Note: the PDK is modified. The flow below ran on ASAP7 with modified .lib files, in which the cells' delays, pin capacitances and power were randomly rescaled. The results are therefore not those of the original ASAP7. The other PDK files (.lef, .gds, wire RC) are unchanged.

$ cat src/rtl/debug_step_ctrl.sv
// Run/step/breakpoint controller that gates a CPU clock enable from a debounced run switch and
// step key, with a fetch-address breakpoint and a saturating count of enabled cycles.
module debug_step_ctrl #(
    parameter int unsigned DEBOUNCE_CYCLES = 500000,
    parameter int unsigned ADDR_W          = 32
) (
    input  logic              clk_clk,
    input  logic              reset_reset_n,
    input  logic              run_sw,
    input  logic              step_key_n,
    input  logic              bp_en,
    input  logic [ADDR_W-1:0] bp_addr,
    input  logic [ADDR_W-1:0] instr_if,
    output logic              cpu_en,
    output logic              halted,
    output logic              bp_hit,
    output logic [15:0]       step_count
);

    localparam int unsigned CntW = (DEBOUNCE_CYCLES > 1) ? $clog2(DEBOUNCE_CYCLES) : 1;
    localparam logic [CntW-1:0] CntMax = CntW'(DEBOUNCE_CYCLES - 1);

    localparam int unsigned NumCh = 2;
    localparam int unsigned ChRun = 0;
    localparam int unsigned ChKey = 1;
    // Inactive levels: run switch low, step key released (high).
    localparam logic [NumCh-1:0] InIdle = 2'b10;

    typedef enum logic [1:0] {
        StHalt  = 2'd0,
        StStep  = 2'd1,
        StRun   = 2'd2,
        StBreak = 2'd3
    } state_e;

    logic [NumCh-1:0]           raw_in;
    logic [NumCh-1:0]           sync1_q;
    logic [NumCh-1:0]           sync2_q;
    logic [NumCh-1:0]           db_q;
    logic [NumCh-1:0]           db_d;
    logic [NumCh-1:0][CntW-1:0] cnt_q;
    logic [NumCh-1:0][CntW-1:0] cnt_d;
    logic                       key_prev_q;
    logic                       run_s;
    logic                       press;

    state_e                     state_q;
    state_e                     state_d;
    logic                       first_run_q;
    logic                       bp_take;

    logic                       cpu_en_q;
    logic                       cpu_en_d;
    logic                       halted_q;
    logic                       halted_d;
    logic                       bp_hit_q;
    logic                       bp_hit_d;
    logic [15:0]                step_count_q;
    logic [15:0]                step_count_d;

    assign raw_in = {step_key_n, run_sw};

    always_ff @(posedge clk_clk or negedge reset_reset_n) begin
        if (!reset_reset_n) begin
            sync1_q <= InIdle;
            sync2_q <= InIdle;
        end else begin
            sync1_q <= raw_in;
            sync2_q <= sync1_q;
        end
    end

    // Count consecutive samples that disagree with the accepted level; any agreeing sample
    // restarts the count.
    always_comb begin
        db_d  = db_q;
        cnt_d = '0;
        for (int i = 0; i < NumCh; i++) begin
            if (sync2_q[i] != db_q[i]) begin
                if (cnt_q[i] == CntMax) begin
                    db_d[i] = sync2_q[i];
                end else begin
                    cnt_d[i] = cnt_q[i] + 1'b1;
                end
            end
        end
    end

    always_ff @(posedge clk_clk or negedge reset_reset_n) begin
        if (!reset_reset_n) begin
            db_q       <= InIdle;
            cnt_q      <= '0;
            key_prev_q <= 1'b1;
        end else begin
            db_q       <= db_d;
            cnt_q      <= cnt_d;
            key_prev_q <= db_q[ChKey];
        end
    end

    assign run_s = db_q[ChRun];
    assign press = key_prev_q & ~db_q[ChKey];

    // The compare is masked on the first RUN cycle so a run may start at the breakpoint.
    assign bp_take = bp_en & (instr_if == bp_addr) & ~first_run_q;

    always_ff @(posedge clk_clk or negedge reset_reset_n) begin
        if (!reset_reset_n) begin
            state_q     <= StHalt;
            first_run_q <= 1'b1;
        end else begin
            state_q     <= state_d;
            first_run_q <= (state_q != StRun);
        end
    end

    always_comb begin
        state_d = state_q;
        case (state_q)
            StHalt: begin
                if (run_s) begin
                    state_d = StRun;
                end else if (press) begin
                    state_d = StStep;
                end
            end
            StStep: begin
                state_d = StHalt;
            end
            StRun: begin
                if (!run_s) begin
                    state_d = StHalt;
                end else if (bp_take) begin
                    state_d = StBreak;
                end
            end
            StBreak: begin
                if (!run_s) begin
                    state_d = StHalt;
                end else if (press) begin
                    state_d = StStep;
                end
            end
            default: begin
                state_d = StHalt;
            end
        endcase
    end

    always_comb begin
        cpu_en_d = (state_d == StStep) || (state_d == StRun);
        halted_d = ~cpu_en_d;

        bp_hit_d = bp_hit_q;
        if ((state_d == StBreak) && (state_q != StBreak)) begin
            bp_hit_d = 1'b1;
        end else if (cpu_en_d && (state_d != state_q)) begin
            bp_hit_d = 1'b0;
        end

        step_count_d = step_count_q;
        if (cpu_en_q && (step_count_q != 16'hFFFF)) begin
            step_count_d = step_count_q + 16'd1;
        end
    end

    always_ff @(posedge clk_clk or negedge reset_reset_n) begin
        if (!reset_reset_n) begin
            cpu_en_q     <= 1'b0;
            halted_q     <= 1'b1;
            bp_hit_q     <= 1'b0;
            step_count_q <= '0;
        end else begin
            cpu_en_q     <= cpu_en_d;
            halted_q     <= halted_d;
            bp_hit_q     <= bp_hit_d;
            step_count_q <= step_count_d;
        end
    end

    assign cpu_en     = cpu_en_q;
    assign halted     = halted_q;
    assign bp_hit     = bp_hit_q;
    assign step_count = step_count_q;

endmodule

$ cat config.mk
export PLATFORM = asap7
export DESIGN_NAME = debug_step_ctrl
export DESIGN_NICKNAME = d
export VERILOG_FILES = /design/src/rtl/debug_step_ctrl.sv
export SDC_FILE = /design/constraint.sdc
export NUM_CORES = 1
export LEC_CHECK = 0
export BC_NLDM_LIB_FILES = /design/modified/asap7sc7p5t_AO_RVT_FF_nldm_211120.lib /design/modified/asap7sc7p5t_INVBUF_RVT_FF_nldm_220122.lib /design/modified/asap7sc7p5t_OA_RVT_FF_nldm_211120.lib /design/modified/asap7sc7p5t_SIMPLE_RVT_FF_nldm_211120.lib /design/modified/asap7sc7p5t_SEQ_RVT_FF_nldm_220123.lib
export BUFFER_PORTS_ARGS = -buffer_cell BUFx2_ASAP7_75t_R
export CORE_MARGIN = 0.5
export CORE_UTILIZATION = 55
export CORNER = BC
export CTS_CLUSTER_DIAMETER = 20
export DETAILED_ROUTE_END_ITERATION = 16
export HOLD_SLACK_MARGIN = 12.0
export PLACE_DENSITY = 0.81
export SYNTH_ARGS = -nofsm -noshare
export SYNTH_HDL_FRONTEND = slang
export SYNTH_SLANG_ARGS = --single-unit
$ cat constraint.sdc
# times in ps, capacitances in fF
create_clock -name clk_clk -period 1240 [get_ports clk_clk]
set_input_delay 62 -clock clk_clk [delete_from_list [all_inputs] [get_ports clk_clk]]
set_output_delay 62 -clock clk_clk [all_outputs]
set_load 1 [all_outputs]
$ cat asap7_excerpts/config.mk
# Excerpt of asap7/config.mk
# The design's config.mk overrides what is set with ?=.
export DONT_USE_CELLS          = *x1p*_ASAP7* *xp*_ASAP7*
export DONT_USE_CELLS          += SDF* ICG*
export IO_PLACER_H             ?= M4
export IO_PLACER_V             ?= M5
export MIN_ROUTING_LAYER       ?= M2
export MIN_CLK_ROUTING_LAYER   ?= M4
export MAX_ROUTING_LAYER       ?= M7
$ cat asap7_excerpts/tech.lef
# Excerpt of asap7/lef/asap7_tech_1x_201209.lef
LAYER M2
  TYPE ROUTING ;
  DIRECTION HORIZONTAL ;
  WIDTH 0.018 ;
  PITCH 0.045 0.036 ;
END M2
LAYER M3
  TYPE ROUTING ;
  DIRECTION VERTICAL ;
  PITCH 0.036 ;
  WIDTH 0.018 ;
END M3
LAYER M4
  TYPE ROUTING ;
  DIRECTION HORIZONTAL ;
  PITCH 0.048 ;
  WIDTH 0.024 ;
END M4
LAYER M5
  TYPE ROUTING ;
  DIRECTION VERTICAL ;
  PITCH 0.048 ;
  WIDTH 0.024 ;
END M5
LAYER M6
  TYPE ROUTING ;
  DIRECTION HORIZONTAL ;
  PITCH 0.064 ;
  WIDTH 0.032 ;
END M6
LAYER M7
  TYPE ROUTING ;
  DIRECTION VERTICAL ;
  PITCH 0.064 ;
  WIDTH 0.032 ;
  TYPE ROUTING ;
  DIRECTION VERTICAL ;
END M7
# Excerpt of asap7/lef/asap7sc7p5t_28_R_1x_220121a.lef
SITE asap7sc7p5t
  CLASS CORE ;
  SIZE 0.054 BY 0.270 ;
END asap7sc7p5t
$ cat asap7_excerpts/setRC.tcl
# Excerpt of asap7/setRC.tcl
# kohm/um and fF/um, for estimates until the routed wires are extracted.
set_layer_rc -layer M2 -resistance 4.62311E-02 -capacitance 1.84542E-01
set_layer_rc -layer M3 -resistance 3.63251E-02 -capacitance 1.53955E-01
set_layer_rc -layer M4 -resistance 2.03083E-02 -capacitance 1.89434E-01
set_layer_rc -layer M5 -resistance 1.93005E-02 -capacitance 1.71593E-01
set_layer_rc -layer M6 -resistance 1.18619E-02 -capacitance 1.76146E-01
set_layer_rc -layer M7 -resistance 1.25311E-02 -capacitance 1.47030E-01
set_wire_rc -signal -resistance 3.23151E-02 -capacitance 1.73323E-01
set_wire_rc -clock -resistance 5.13971E-02 -capacitance 1.44549E-01
$ cat asap7_excerpts/modified/cells.lib
/* modified .lib (not the original values) */
/* Excerpt of the modified library that the flow read. Cells: for some kinds of gate, the type with
   the most instances after synthesis of run 1. It also covers part of the worst setup path after
   layout of run 1. Some of that path's arcs have their delay table, with only the index points near
   the path's slews and loads. Further tables are examples, with their first few index points only.
   Units and nominal conditions, the same in each file, are given once. Everything else is left out.
   */
/* /design/modified/asap7sc7p5t_AO_RVT_FF_nldm_211120.lib (modified) */
library (asap7sc7p5t_AO_RVT_FF_nldm_211120) {
  delay_model : table_lookup;
  capacitive_load_unit (1,ff);
  leakage_power_unit : "1pW";
  time_unit : "1ps";
  voltage_unit : "1V";
  nom_voltage : 0.77;
  lu_table_template (delay_template_7x7_x1) {
    variable_1 : input_net_transition;
    variable_2 : total_output_net_capacitance;
  }
  cell (AO21x1_ASAP7_75t_R) {
    area : 0.08748;
    leakage_power () {
      value : 62.3315;
    }
    pin (Y) {
      direction : output;
      function : "(A1 * A2) + (B)";
      max_capacitance : 46.08;
      timing () {
        related_pin : "A1";
        timing_sense : positive_unate;
        timing_type : combinational;
        cell_rise (delay_template_7x7_x1) {
          index_1 ("5, 10, 20");
          index_2 ("0.72, 1.44, 2.88");
          values ( \
            "15.3819, 18.2195, 23.3021", \
            "16.4771, 19.3194, 24.3953", \
            "18.2905, 21.1848, 26.3146" \
          );
        }
      }
    }
    pin (A1) {
      direction : input;
      capacitance : 0.75641;
    }
    pin (A2) {
      direction : input;
      capacitance : 0.773691;
    }
    pin (B) {
      direction : input;
      capacitance : 0.774045;
    }
  }
}
/* /design/modified/asap7sc7p5t_INVBUF_RVT_FF_nldm_220122.lib (modified) */
library (asap7sc7p5t_INVBUF_RVT_FF_nldm_211120) {
  lu_table_template (delay_template_7x7_x1) {
    variable_1 : input_net_transition;
    variable_2 : total_output_net_capacitance;
  }
  cell (BUFx2_ASAP7_75t_R) {
    area : 0.0729;
    leakage_power () {
      value : 118.291;
    }
    pin (Y) {
      direction : output;
      function : "A";
      max_capacitance : 92.16;
      timing () {
        related_pin : "A";
        timing_sense : positive_unate;
        timing_type : combinational;
        cell_rise (delay_template_7x7_x1) {
          index_1 ("5, 10");
          index_2 ("1.44, 2.88, 5.76");
          values ( \
            "24.7677, 29.2314, 37.1465", \
            "27.7437, 32.1961, 40.116" \
          );
        }
      }
    }
    pin (A) {
      direction : input;
      capacitance : 0.652057;
    }
  }
  cell (INVx1_ASAP7_75t_R) {
    area : 0.04374;
    leakage_power () {
      value : 43.0534;
    }
    pin (Y) {
      direction : output;
      function : "!A";
      max_capacitance : 46.08;
      timing () {
        related_pin : "A";
        timing_sense : negative_unate;
        timing_type : combinational;
        cell_rise (delay_template_7x7_x1) {
          index_1 ("5, 10");
          index_2 ("0.72, 1.44");
          values ( \
            "10.1932, 14.069", \
            "13.0939, 17.3694" \
          );
        }
      }
    }
    pin (A) {
      direction : input;
      capacitance : 0.587996;
    }
  }
}
/* /design/modified/asap7sc7p5t_OA_RVT_FF_nldm_211120.lib (modified) */
library (asap7sc7p5t_OA_RVT_FF_nldm_211120) {
  lu_table_template (delay_template_7x7_x1) {
    variable_1 : input_net_transition;
    variable_2 : total_output_net_capacitance;
  }
  cell (OAI21x1_ASAP7_75t_R) {
    area : 0.11664;
    leakage_power () {
      value : 119.047;
    }
    pin (Y) {
      direction : output;
      function : "(!A1 * !A2) + (!B)";
      max_capacitance : 46.08;
      timing () {
        related_pin : "A1";
        timing_sense : negative_unate;
        timing_type : combinational;
        cell_rise (delay_template_7x7_x1) {
          index_1 ("5, 10, 20");
          index_2 ("0.72, 1.44, 2.88");
          values ( \
            "8.69147, 10.8756, 15.1016", \
            "10.4077, 12.5576, 16.7964", \
            "13.2718, 15.9309, 20.4715" \
          );
        }
      }
    }
    pin (A1) {
      direction : input;
      capacitance : 1.47466;
    }
    pin (A2) {
      direction : input;
      capacitance : 1.28391;
    }
    pin (B) {
      direction : input;
      capacitance : 1.64088;
    }
  }
}
/* /design/modified/asap7sc7p5t_SIMPLE_RVT_FF_nldm_211120.lib (modified) */
library (asap7sc7p5t_SIMPLE_RVT_FF_nldm_250407) {
  lu_table_template (delay_template_7x7) {
    variable_1 : input_net_transition;
    variable_2 : total_output_net_capacitance;
  }
  power_lut_template (power_template_7x7) {
    variable_1 : input_transition_time;
    variable_2 : total_output_net_capacitance;
  }
  cell (AND2x4_ASAP7_75t_R) {
    area : 0.1458;
    pin (Y) {
      direction : output;
      function : "(A * B)";
      max_capacitance : 184.32;
      timing () {
        related_pin : "B";
        timing_sense : positive_unate;
        timing_type : combinational;
        cell_rise (delay_template_7x7) {
          index_1 ("20, 40, 80");
          index_2 ("2.88, 5.76");
          values ( \
            "32.1904, 36.6525", \
            "38.1554, 42.6798", \
            "45.9272, 50.495" \
          );
        }
      }
    }
    pin (A) {
      direction : input;
      capacitance : 1.11701;
    }
    pin (B) {
      direction : input;
      capacitance : 1.07643;
    }
  }
  cell (AND3x1_ASAP7_75t_R) {
    area : 0.08748;
    cell_leakage_power : 67.0616;
    leakage_power () {
      value : 67.0616;
    }
    pin (Y) {
      direction : output;
      function : "(A * B * C)";
      max_capacitance : 46.08;
      internal_power () {
        related_pin : "C";
        rise_power (power_template_7x7) {
          index_1 ("5, 10, 20");
          index_2 ("0.72, 1.44");
          values ( \
            "0.228139, 0.234334", \
            "0.221412, 0.22754", \
            "0.21517, 0.21918" \
          );
        }
      }
    }
    pin (A) {
      direction : input;
      capacitance : 0.646789;
    }
    pin (B) {
      direction : input;
      capacitance : 0.606323;
    }
    pin (C) {
      direction : input;
      capacitance : 0.638963;
    }
  }
  cell (NAND2x1_ASAP7_75t_R) {
    area : 0.08748;
    cell_leakage_power : 53.3066;
    leakage_power () {
      value : 53.3066;
    }
    pin (Y) {
      direction : output;
      function : "(!A) + (!B)";
      max_capacitance : 46.08;
      timing () {
        related_pin : "A";
        timing_sense : negative_unate;
        timing_type : combinational;
        cell_rise (delay_template_7x7) {
          index_1 ("5, 10");
          index_2 ("0.72, 1.44, 2.88");
          values ( \
            "13.1058, 16.4897, 23.0673", \
            "15.8758, 19.2799, 25.9023" \
          );
        }
      }
    }
    pin (A) {
      direction : input;
      capacitance : 1.20846;
    }
    pin (B) {
      direction : input;
      capacitance : 1.21022;
    }
  }
  cell (NOR2x1_ASAP7_75t_R) {
    area : 0.08748;
    cell_leakage_power : 39.4507;
    leakage_power () {
      value : 39.4507;
    }
    pin (Y) {
      direction : output;
      function : "(!A * !B)";
      max_capacitance : 46.08;
      timing () {
        related_pin : "A";
        timing_sense : negative_unate;
        timing_type : combinational;
        cell_rise (delay_template_7x7) {
          index_1 ("5, 10, 20");
          index_2 ("0.72, 1.44, 2.88");
          values ( \
            "8.58054, 10.9695, 15.642", \
            "10.1218, 12.587, 17.2829", \
            "12.1074, 15.0466, 20.2645" \
          );
        }
      }
    }
    pin (A) {
      direction : input;
      capacitance : 1.10033;
    }
    pin (B) {
      direction : input;
      capacitance : 1.11523;
    }
  }
  cell (OR4x1_ASAP7_75t_R) {
    area : 0.10206;
    cell_leakage_power : 109.947;
    leakage_power () {
      value : 109.947;
    }
    pin (Y) {
      direction : output;
      function : "(A) + (B) + (C) + (D)";
      max_capacitance : 46.08;
    }
    pin (A) {
      direction : input;
      capacitance : 0.56496;
    }
    pin (B) {
      direction : input;
      capacitance : 0.527735;
    }
    pin (C) {
      direction : input;
      capacitance : 0.526607;
    }
    pin (D) {
      direction : input;
      capacitance : 0.542181;
    }
  }
  cell (OR5x1_ASAP7_75t_R) {
    area : 0.11664;
    pin (Y) {
      direction : output;
      function : "(A) + (B) + (C) + (D) + (E)";
      max_capacitance : 46.08;
      timing () {
        related_pin : "E";
        timing_sense : positive_unate;
        timing_type : combinational;
        cell_fall (delay_template_7x7) {
          index_1 ("40, 80");
          index_2 ("1.44, 2.88, 5.76");
          values ( \
            "60.6152, 68.5625, 81.6731", \
            "65.4041, 73.59, 86.8873" \
          );
        }
      }
    }
    pin (A) {
      direction : input;
      capacitance : 0.487912;
    }
    pin (B) {
      direction : input;
      capacitance : 0.449331;
    }
    pin (C) {
      direction : input;
      capacitance : 0.447608;
    }
    pin (D) {
      direction : input;
      capacitance : 0.447957;
    }
    pin (E) {
      direction : input;
      capacitance : 0.483018;
    }
  }
  cell (TIEHIx1_ASAP7_75t_R) {
    area : 0.04374;
    cell_leakage_power : 0.804307;
    leakage_power () {
      value : 0.804307;
    }
    pin (H) {
      direction : output;
      function : "1";
    }
  }
  cell (XNOR2x1_ASAP7_75t_R) {
    area : 0.17496;
    pin (Y) {
      direction : output;
      function : "(A * B) + (!A * !B)";
      max_capacitance : 46.08;
      timing () {
        related_pin : "B";
        timing_sense : non_unate;
        timing_type : combinational;
        cell_rise (delay_template_7x7) {
          index_1 ("10, 20, 40");
          index_2 ("0.72, 1.44");
          values ( \
            "11.3067, 13.8138", \
            "13.6275, 16.5541", \
            "17.0912, 20.5968" \
          );
        }
      }
    }
    pin (A) {
      direction : input;
      capacitance : 1.63078;
    }
    pin (B) {
      direction : input;
      capacitance : 1.64826;
    }
  }
  cell (XOR2x2_ASAP7_75t_R) {
    area : 0.16038;
    cell_leakage_power : 127.753;
    leakage_power () {
      value : 127.753;
    }
    pin (Y) {
      direction : output;
      function : "(A * !B) + (!A * B)";
      max_capacitance : 92.16;
      internal_power () {
        related_pin : "B";
        rise_power (power_template_7x7) {
          index_1 ("5, 10");
          index_2 ("1.44, 2.88");
          values ( \
            "0.853255, 0.862167", \
            "0.845176, 0.855888" \
          );
        }
      }
    }
    pin (A) {
      direction : input;
      capacitance : 0.965951;
    }
    pin (B) {
      direction : input;
      capacitance : 1.04929;
    }
  }
}
/* /design/modified/asap7sc7p5t_SEQ_RVT_FF_nldm_220123.lib (modified) */
library (asap7sc7p5t_SEQ_RVT_FF_nldm_220123) {
  lu_table_template (delay_template_7x7) {
    variable_1 : input_net_transition;
    variable_2 : total_output_net_capacitance;
  }
  power_lut_template (passive_power_template_7x1) {
    variable_1 : input_transition_time;
  }
  cell (DFFASRHQNx1_ASAP7_75t_R) {
    area : 0.37908;
    leakage_power () {
      value : 219.272;
    }
    pin (QN) {
      direction : output;
      function : "IQN";
      max_capacitance : 46.08;
      timing () {
        related_pin : "CLK";
        timing_sense : non_unate;
        timing_type : rising_edge;
        cell_fall (delay_template_7x7) {
          index_1 ("20, 40, 80");
          index_2 ("2.88, 5.76");
          values ( \
            "78.6926, 93.5242", \
            "85.0645, 99.9081", \
            "93.5527, 108.39" \
          );
        }
      }
    }
    pin (CLK) {
      direction : input;
      capacitance : 0.538373;
      internal_power () {
        when : "(!D * !RESETN * !SETN * !QN)";
        rise_power (passive_power_template_7x1) {
          index_1 ("5, 10, 20");
          values ( \
            "0.27429, 0.270321, 0.266477" \
          );
        }
      }
    }
    pin (D) {
      direction : input;
      capacitance : 0.667069;
    }
    pin (RESETN) {
      direction : input;
      capacitance : 0.859113;
    }
    pin (SETN) {
      direction : input;
      capacitance : 1.24597;
    }
    ff (IQN,IQNN) {
      clear : "!SETN";
      clocked_on : "CLK";
      next_state : "!D";
      preset : "!RESETN";
    }
  }
}
(results with the modified .lib)
# Use of the excerpt's cells after synthesis of run 1
synth_cells_by_type:
  columns: ["cell_type", "n", "total_area_um2"]
  rows:
  - ["DFFASRHQNx1", 67, 25.398]
  - ["INVx1", 44, 1.925]
  - ["XOR2x2", 32, 5.132]
  - ["AND3x1", 27, 2.362]
  - ["NAND2x1", 22, 1.925]
  - ["OR4x1", 19, 1.939]
  - ["OAI21x1", 16, 1.866]
  - ["OR5x1", 8, 0.933]
  - ["NOR2x1", 7, 0.612]
  - ["AO21x1", 4, 0.350]
  - ["BUFx2", 2, 0.146]
  - ["XNOR2x1", 1, 0.175]
  - ["AND2x4", 1, 0.146]
  - ["TIEHIx1", 1, 0.044]
  - ["types not in the excerpt (19)", 88, 9.448]
  - ["all cells", 339, 52.401]

# Slew, load and delay along the final worst setup path of run 1
# Extracted parasitics: loads include the wires, and delays are computed at the effective capacitance, not at the whole load.
layout_launch:
  kind: "reg-to-reg"
  launch_clock_arrival_ps: 95.6
layout_path_arcs:
  columns: ["cell_type", "arc", "edges", "input_wire_delay_ps", "input_slew_ps", "fanout", "output_load_fF", "arc_delay_ps"]
  rows:
  - ["DFFASRHQNx1", "CLK->QN", "rise->fall", 0.0, 49.5, 5, 4.33, 94.4]
  - ["OR5x1", "E->Y", "fall->fall", 0.3, 54.5, 7, 5.23, 80.9]
  - ["OR3x2", "A->Y", "fall->fall", 0.7, 55.4, 5, 4.46, 62.9]
  - ["OR4x2", "D->Y", "fall->fall", 0.5, 30.1, 5, 3.86, 61.9]
  - ["OR4x2", "D->Y", "fall->fall", 0.2, 29.9, 2, 2.45, 57.6]
  - ["XNOR2x1", "B->Y", "fall->rise", 0.3, 23.7, 1, 1.16, 16.1]
  - ["AND2x4", "B->Y", "rise->rise", 0.1, 26.4, 1, 0.74, 30.8]
layout_capture:
  arrival_ps: 502.3
  t_required_ps: 1317.0
  slack_ps: 814.8

(results with the modified .lib)
==> reports/qor.yml, run 1 <==
outcome: "complete, no violations"
syn_inst: 339
timing.hold.ws_ps: 24.4
place_ws_ps: 829
route.vias.total: 3610
place_hpwl_um: 661
area_delta_synth_final_pct: 24.5
num_rows: 36
fin_skew_ps: 8.35
die_h_um: 10.8
clk_pin_slew_ps: 54
endpoint_kind: "register"
vias_per_cell: 6.17
r2r-start: "cnt_q[19]"
tns_ps: 0
overflow: 0
crit_fanout: 7
root_buffer: "BUFx2"
cts_tree: "built"
cts_buffers: 9
drive_above_1_share_pct: 38.4
io_pins: 88
crit_type: "reg -> reg"
layout_setup_ws_ps: 815
finalNetCount: 578
final-hold-violation-count: 0
m3_length_um: 422
syn_avg_cell_area_um2: 0.155
ctsResizeCount: 0
ys_seq_elements: 67
synth_top_cell_area_share_pct: 48.5
grt_pass1_wl_mm: 1.40
yosysMostFrequentCell: "DFFASRHQNx1"
placed_cells: 562
yosysSeqAreaShare_pct: 48.5
finalCritPeriodShare_pct: 34.3
maxUsedRoutingLayer: "M5"
ant_nets: 0
crit_family: "simple AND/OR/NAND/NOR gates"
postLayoutCoreUtil_pct: 69.1
drc_errors: 0
slew_headroom_pct: 32.2
min_period_ps: 425
vdd_drop_max_v: 0.000633
grtUsageTotal_pct: 9.42
grt_max_degree: 49
worstReg2RegEnd: "cnt_q[37]"
synthTopCellsByCount: "DFFASRHQNx1 (67), INVx1 (44), XOR2x2 (32), AND3x1 (27), NAND2x1 (22)"
core_area_um2: 94.5
fillers: 491
cp_common_cell: "OR4x2"
critPathArrivalTime_ps: 502
async_reset_ff_share_pct: 100
cts.sinks: 67
reg2reg_depth: 6
drv_cap: 0
synthTopCellsByArea: "DFFASRHQNx1 (48%), XOR2x2 (9.8%), AND3x1 (4.5%)"
diodes: 0
grt_pass1_vias: 3364
htreeDepth: 3
placed_area_um2: 63.5
p_total_uw: 98.4
synth_top_area_cell: "DFFASRHQNx1"
die_w_um: 10.8
max_freq_mhz: 2350
synth_warnings: 1
synthDistinctLibCells: 33
finalMaxSlewViolations: 0
wl_per_cell_um: 1.46
reg2reg_slack_ps: 815
port_buffers: 87
dr_wl_m4_um: 97
worst_slew_pin_slew_ps: 217
critical_path_required_ps: 1317
start_util_pct: 55.5
synthesis.area_um2: 52.4
cp_cell_sequence: "OR5x1 > OR3x2 > OR4x2 > OR4x2 > XNOR2x1 > AND2x4"
wl_m2_um: 298
dr.pass1.iters: 4
wirelength_um: 854
design_area_um2: 65.3
cts_hold_buf: 8
cpMaxStageDelayCell: "DFFASRHQNx1"
rsz0062_at_grt: "false"
path_depth: 6
leakagePower_nw: 38.0
drt_iter0_drc: 105
p_per_area_mw_per_mm2: 1510
final_cells: 585
cts_buffer_depth: 2
hold_path.class: "in -> async"
dieArea_um2: 116
gp_congestion: 0.520
setup_viol: 0
cts_setup_buffers: 0
crit_buf_inv: 0
max_stage_delay_ps: 94
ys.flop_type: "DFFASRHQNx1"
clock_latency_ps: 97
crit_path_start_kind: "register"
## where the power goes
| part | switching, mW | internal [mW] | total (mW) |
|---|---|---|---|
| registers | 0.000957 | 0.0394 | 0.0404 |
| clock network | 0.0310 | 0.0108 | 0.0419 |
| logic | 0.00854 | 0.00760 | 0.0162 |
## layout by cell type (no fill, tap or decap), types with 3 or more instances in the layout
master,count
XOR2x2,32
AND2x2,17
OAI21x1,16
XNOR2x2,9
OR5x1,8
OR4x1,19
DFFASRHQNx1,67
AND4x1,3
OAI22x1,3
OR3x1,17
AO22x1,3
INVx1,46
BUFx2,103
NAND2x1,22
OA21x2,3
NOR2x1,7
AND3x1,27
TIEHIx1,67
AOI21x1,3
OR3x4,3
OR2x2,14
AO21x1,4
## worst max path at each step
stage / startpoint / end / slack, ps
6_report: cnt_q[19] / cnt_q[37] / 815
5_1_grt: cnt_q[19] / cnt_q[37] / 809
4_1_cts: cnt_q[19] / cnt_q[37] / 818
3_5_place_dp: cnt_q[19] / cnt_q[37] / 829
3_3_place_gp: cnt_q[19] / cnt_q[37] / 835
2_1_floorplan: cnt_q[19] / cnt_q[37] / 836
## flip-flops by register name (all words and copies together), names as in the netlist
name / count
cnt_q: 38
key_prev_q: 1
first_run_q: 1
bp_hit: 1
sync1_q: 2
state_q: 2
sync2_q: 2
db_q: 2
halted: 1
step_count: 16
cpu_en: 1
## layout make-up
cell class	instances	area [µm²]	area share (%)
Multi-Input combinational cell	224	24.7	37.9
Clock inverter	6	0.481	0.737
Sequential cell	67	25.4	38.9
Tie cell	67	2.93	4.49
Tap cell	72	2.10	3.22
Timing Repair Buffer	96	7.03	10.8
Inverter	44	1.92	2.95
Clock buffer	9	0.656	1.01
## worst register-to-register path: stages (launching register included)
cell,delay (ps)
DFFASRHQNx1,94
OR5x1,81
OR3x2,64
OR4x2,62
OR4x2,58
XNOR2x1,16
AND2x4,31
## cells by family (layout without fill, tap and decap cells)
logic type,count (synthesis),after routing,synth area share [%]
other,1,67,0.0835
AOI/OAI and AO/OA,35,35,7.85
and+or+nand+nor,147,147,26.5
buffers and inverters,47,155,4.23
xor gates and xnor gates,42,42,12.9
DFF,67,67,48.5
## per-layer routing
layer | GRT usage (%) | vias to the layer above
M2 | 21.5 | 1936
M6 | 0 | 0
M5 | 3.35 | 0
M1 | - | 1417
M7 | 0 | -
M4 | 2.51 | 54
M3 | 19.1 | 203
No activity file was read; power rests on OpenSTA's default activity.
==> run 2: changes to the inputs <==
ABC_AREA = 1   (was not set)
PLACE_DENSITY = 0.8   (was 0.81)
clock period = 420 ps   (was 1240 ps; I/O delays follow)
(results with the modified .lib)
==> reports/qor.yml, run 2 <==
outcome: "complete, no violations"
largest_reg_flops: 38
dr.pass1.iters: 4
synthTopCellsByArea: "DFFASRHQNx1 (41%), NOR2x1 (12%), XOR2x2 (7.6%)"
synth_top_area_cell: "DFFASRHQNx1"
grt_max_degree: 42
vdd_drop_max_v: 0.00204
grtUsageTotal_pct: 9.65
port_buffers: 87
synthTopCellsByCount: "INVx1 (86), NOR2x1 (81), DFFASRHQNx1 (67), NAND2x1 (31), XOR2x2 (29)"
grt_pass1_vias: 4347
leakagePower_nw: 41.3
route.vias.total: 4246
slew_headroom_pct: 37.7
fin_skew_ps: 8.93
regArea_um2: 25.4
drive_above_1_share_pct: 33.5
setup_viol: 0
hold_path.class: "in -> reg"
endpoint_kind: "register"
critPathArrivalTime_ps: 488
finalNetCount: 709
syn_avg_cell_area_um2: 0.137
min-delay-start: "instr_if[29]"
intPower_uw: 186
cp_common_cell: "NOR2x1"
cts_tree: "built"
die_h_um: 11.6
power.switching_uw: 135
multi_input_area_um2: 31.6
cts_buffer_depth: 2
crit_buf_inv: 2
r2r-start: "cnt_q[19]"
clock_latency_ps: 100
root_buffer: "BUFx2"
p_per_area_mw_per_mm2: 4170
rsz0062_at_grt: "true"
async_reset_ff_share_pct: 100
diodes: 0
ys_seq_elements: 67
layout_setup_ws_ps: 10.5
largest_register: "cnt_q"
wirelength_um: 996
cts.sinks: 67
cpMaxStageDelayCell: "DFFASRHQNx1"
io_pins: 88
drc_errors: 0
placed_cells: 679
synth_warnings: 1
worst_slew_pin_slew_ps: 199
synth_top_cell_area_share_pct: 41.4
htreeDepth: 3
final_common_cell: "BUFx2"
cp_cell_sequence: "NOR2x1 > AND3x2 > INVx2 > OR4x1 > NOR2x1 > INVx2 > NOR2x1 > AOI21x1 > AOI211x1"
cts_buffers: 9
design_area_um2: 76.8
overflow: 0
crit_type: "reg -> reg"
wl_per_cell_um: 1.38
p_total_uw: 321
clkPwrFrac_pct: 44.2
finalMaxSlewViolations: 0
place_ws_ps: 5.65
pwr-share-seq_pct: 37.2
drt_iter0_drc: 64
yosysSeqAreaShare_pct: 41.4
syn_inst: 448
synthesis.area_um2: 61.3
max_freq_mhz: 2440
clk_pin_slew_ps: 54
p_comb_share_pct: 18.6
ant_nets: 0
num_rows: 38
dieArea_um2: 134
synthDistinctLibCells: 34
tns_ps: 0
sw_frac_of_total_pct: 42.1
yosysMostFrequentCell: "INVx1"
placed_area_um2: 73.1
critical_path_required_ps: 498
layout_common_cells: "BUFx2 (109), INVx1 (86), NOR2x1 (81)"
gp_congestion: 0.537
min_period_ps: 410
crit_path_start: "cnt_q[19]"
drv_cap: 0
crit_fanout: 5
postLayoutCoreUtil_pct: 71.4
die_w_um: 11.6
start_util_pct: 57.1
fillers: 553
place_hpwl_um: 793
area_delta_synth_final_pct: 25.2
vias_per_cell: 5.89
grt_pass1_wl_mm: 1.75
ys.flop_type: "DFFASRHQNx1"
final-hold-violation-count: 0
crit_family: "simple AND/OR/NAND/NOR gates"
crit_path_start_kind: "register"
finalCritPeriodShare_pct: 97.5
timing.hold.ws_ps: 14.6
core_area_um2: 107
max_stage_delay_ps: 88
final_cells: 721
run 2: area by class of cell:
class	instances	area share, %
Clock buffer	10	1.08
Clock inverter	6	0.740
Inverter	93	5.52
Multi-Input combinational cell	285	41.2
Sequential cell	67	33.1
Tap cell	76	2.89
Tie cell	67	3.82
Timing Repair Buffer	117	11.7
run 2: kinds of logic (layout without fill, tap and decap cells):
family                 Yosys count  in the layout  synth area share [%]
flip-flops                      67             67                  41.4
XOR/XNOR                        35             35                  9.18
other                            1             67                0.0713
AO/OA/AOI/OAI                   71             71                  13.4
buffers and inverters           95            226                  7.16
AND/OR/NAND/NOR                179            179                  28.8
run 2: routing by layer:
layer / track usage, % / wire, µm
M2: 21.1 / 360
M3: 19.6 / 514
M4: 3.30 / 79
M5: 3.60 / 42
M6: 0 / 0
M7: 0 / 0
run 2: power by group through the flow:
stage / Clock, mW / Sequential [mW] / Combinational (mW)
after global routing: 0.152 / 0.120 / 0.0629
after global placement: 0 / 0.122 / 0.0553
after CTS: 0.144 / 0.119 / 0.0591
after floorplan: 0 / 0.122 / 0.0326
final: 0.142 / 0.119 / 0.0596
after detailed placement: 0 / 0.122 / 0.0561
run 2: worst register-to-register path, stage delays in order (launching register included):
cell and delay [ps]:
DFFASRHQNx1 88, NOR2x1 28, AND3x2 58, INVx2 22, OR4x1 62, NOR2x1 37
INVx2 28, NOR2x1 33, AOI21x1 16, AOI211x1 17
run 2: path summary, 6_finish.rpt:
kind	to	slack, ps	cells after the start
worst min register to register	sync2_q[1]	46	1
worst min-delay path	state_q[0]	15	7
max in group asynchronous	sync1_q[1]	308	5
worst max-delay path	cnt_q[35]	10	9
min in group asynchronous	step_count[4]	21	5
worst max register to register	cnt_q[35]	10	9
run 2: timing repair:
item                       4_1_cts  5_1_grt
hold buffers                    15        0
setup endpoints to repair        6       14
setup buffers                    4        7
pin swaps                        3        6
hold endpoints to repair        44        0
==> run 3: changes to the inputs <==
CELL_PAD_IN_SITES_DETAIL_PLACEMENT = 1   (was not set)
CELL_PAD_IN_SITES_GLOBAL_PLACEMENT = 1   (was not set)
CORE_UTILIZATION = 37   (was 55)
PLACE_DENSITY = not set   (was 0.8)
PLACE_DENSITY_LB_ADDON = 0.1   (was not set)
(results with the modified .lib)
==> reports/qor.yml, run 3 (synthesis gave the netlist of run 2 again) <==
dr.pass1.iters: 2
ant_nets: 0
final-hold-violation-count: 0
layout_common_cells: "BUFx2 (101), INVx1 (88), NOR2x1 (81)"
worstReg2RegEnd: "cnt_q[18]"
port_buffers: 87
cts_tree: "built"
max_stage_delay_ps: 83
grtUsageTotal_pct: 7.70
final_common_cell: "BUFx2"
cts_buffer_depth: 2
wirelength_mm: 1.15
r2r-start: "cnt_q[4]"
whs_endpoint: "state_q[0]"
clk_pin_slew_ps: 35
layout_setup_ws_ps: 19.2
grt_pass1_vias: 4406
grt_max_degree: 38
min_period_ps: 401
setup_viol: 0
drt_iter0_drc: 55
worst_slew_pin_slew_ps: 248
place_hpwl_um: 896
diodes: 0
critical_path_required_ps: 505
largest_reg_flops: 38
die_h_um: 13.9
vias_per_cell: 5.71
fillers: 1142
fin_skew_ps: 6.64
wl_per_cell_um: 1.56
hold-path-cell-count: 6
cp_cell_sequence: "NOR2x1 > NAND2x2 > NOR3x1 > NAND2x2 > NOR2x1 > NAND2x2 > NOR2x2 > NAND2x2 > NOR3x1 > XOR2x2 > NOR2x1"
slew_headroom_pct: 22.6
finalNetCount: 710
max_freq_mhz: 2500
rsz0062_at_grt: "false"
reg2reg_slack_ps: 19
cpMaxStageDelayCell: "DFFASRHQNx1"
io_pins: 88
grt_pass1_wl_mm: 1.92
cts_buffers: 9
crit_type: "reg -> reg"
p_per_area_mw_per_mm2: 4190
crit_path_start_kind: "register"
die_w_um: 13.9
area_delta_synth_final_pct: 26.2
min-delay-start: "bp_addr[28]"
drv_cap: 0
clock_latency_ps: 101
cp_common_cell: "NAND2x2"
route.vias.total: 4227
drc_errors: 0
overflow: 0
place_ws_ps: 8.17
drive_above_1_share_pct: 33.4
largest_register: "cnt_q"
crit_fanout: 4
outcome: "complete, no violations"
htreeDepth: 3
gp_congestion: 0.531
core_area_um2: 162
finalCritPeriodShare_pct: 95.4
vdd_drop_max_v: 0.00137
num_rows: 47
finalMaxSlewViolations: 0
root_buffer: "BUFx4"
dieArea_um2: 192
leakagePower_nw: 41.7
endpoint_kind: "register"
tns_ps: 0
start_util_pct: 37.8
critPathArrivalTime_ps: 485
cts.sinks: 67
reg2reg_depth: 11
hold_path.class: "in -> reg"
run 3: changes by cell type in the layout (fill, tap and decap cells not counted), moves of 2 or more:
cell | previous run | this run
BUFx2 | 109 | 101
BUFx4 | 0 | 9
BUFx8 | 2 | 0
INVx1 | 86 | 88
INVx4 | 0 | 2
INVx5 | 3 | 1
run 3: per-layer routing:
| layer | vias to the layer above | share of wire, % | GRT usage [%] | wire length, µm |
|---|---|---|---|---|
| M1 | 1713 | - | - | - |
| M2 | 2307 | 41 | 16.8 | 474 |
| M3 | 145 | 49 | 15.0 | 561 |
| M4 | 62 | 5.5 | 2.59 | 64 |
| M5 | 0 | 4.6 | 3.53 | 53 |
| M6 | 0 | 0 | 0 | 0 |
| M7 | - | 0 | 0 | 0 |
run 3: final cells by class:
class	count	area, µm²	area share (%)
multi-input cells	285	31.7	40.9
repair buffers	118	8.97	11.6
tie cells	67	2.93	3.79
inverters	93	4.24	5.48
clock inverters	7	0.510	0.659
well taps	94	2.74	3.54
flip-flops and latches	67	25.4	32.8
clock buffers	9	0.919	1.19
run 3: where the power goes:
part	leakage (nW)	switching, mW	internal [mW]
clock	1.38	0.0973	0.0496
sequential	7.94	0.00189	0.116
combinational	32.4	0.0357	0.0236
run 3: stage by stage:
step | util (%) | power, mW | instance area, µm² | hold slack (ps) | instances
finish | 47.7 | 0.325 | 77.4 | 18.3 | 740
detailed placement | 45.6 | 0.179 | 74.0 | 28.0 | 701
floorplan | - | 0.154 | 64.2 | -18.7 | 514
global route | 47.7 | 0.340 | 77.4 | 15.6 | 740
CTS | 47.1 | 0.329 | 76.5 | 15.7 | 732
global placement | 45.6 | 0.178 | 74.0 | 27.8 | 701
run 3: what timing repair did:
item,CTS,global route
resized for setup,0,4
setup endpoints to repair,0,16
hold endpoints to repair,46,0
hold buffers,15,0
setup buffers,0,8
run 3: worst max path at each step:
| stage | from | end | slack, ps | cells past startpoint |
|---|---|---|---|---|
| 5_1_grt | step_count[1] | step_count[7] | 0.2 | 10 |
| 3_5_place_dp | cnt_q[4] | cnt_q[16] | 8 | 11 |
| 4_1_cts | step_count[1] | step_count[7] | 1 | 10 |
| 3_3_place_gp | cnt_q[4] | cnt_q[16] | 16 | 11 |
| 6_report | cnt_q[4] | cnt_q[18] | 19 | 11 |
| 2_1_floorplan | step_count[1] | step_count[0] | 19 | 9 |
run 3: critical path, delay by kind of cell (launching register included):
kind / cells / cell delay [ps]
DFF: 1 / 83
xor gates and xnor gates: 1 / 34
and+or+nand+nor: 10 / 266
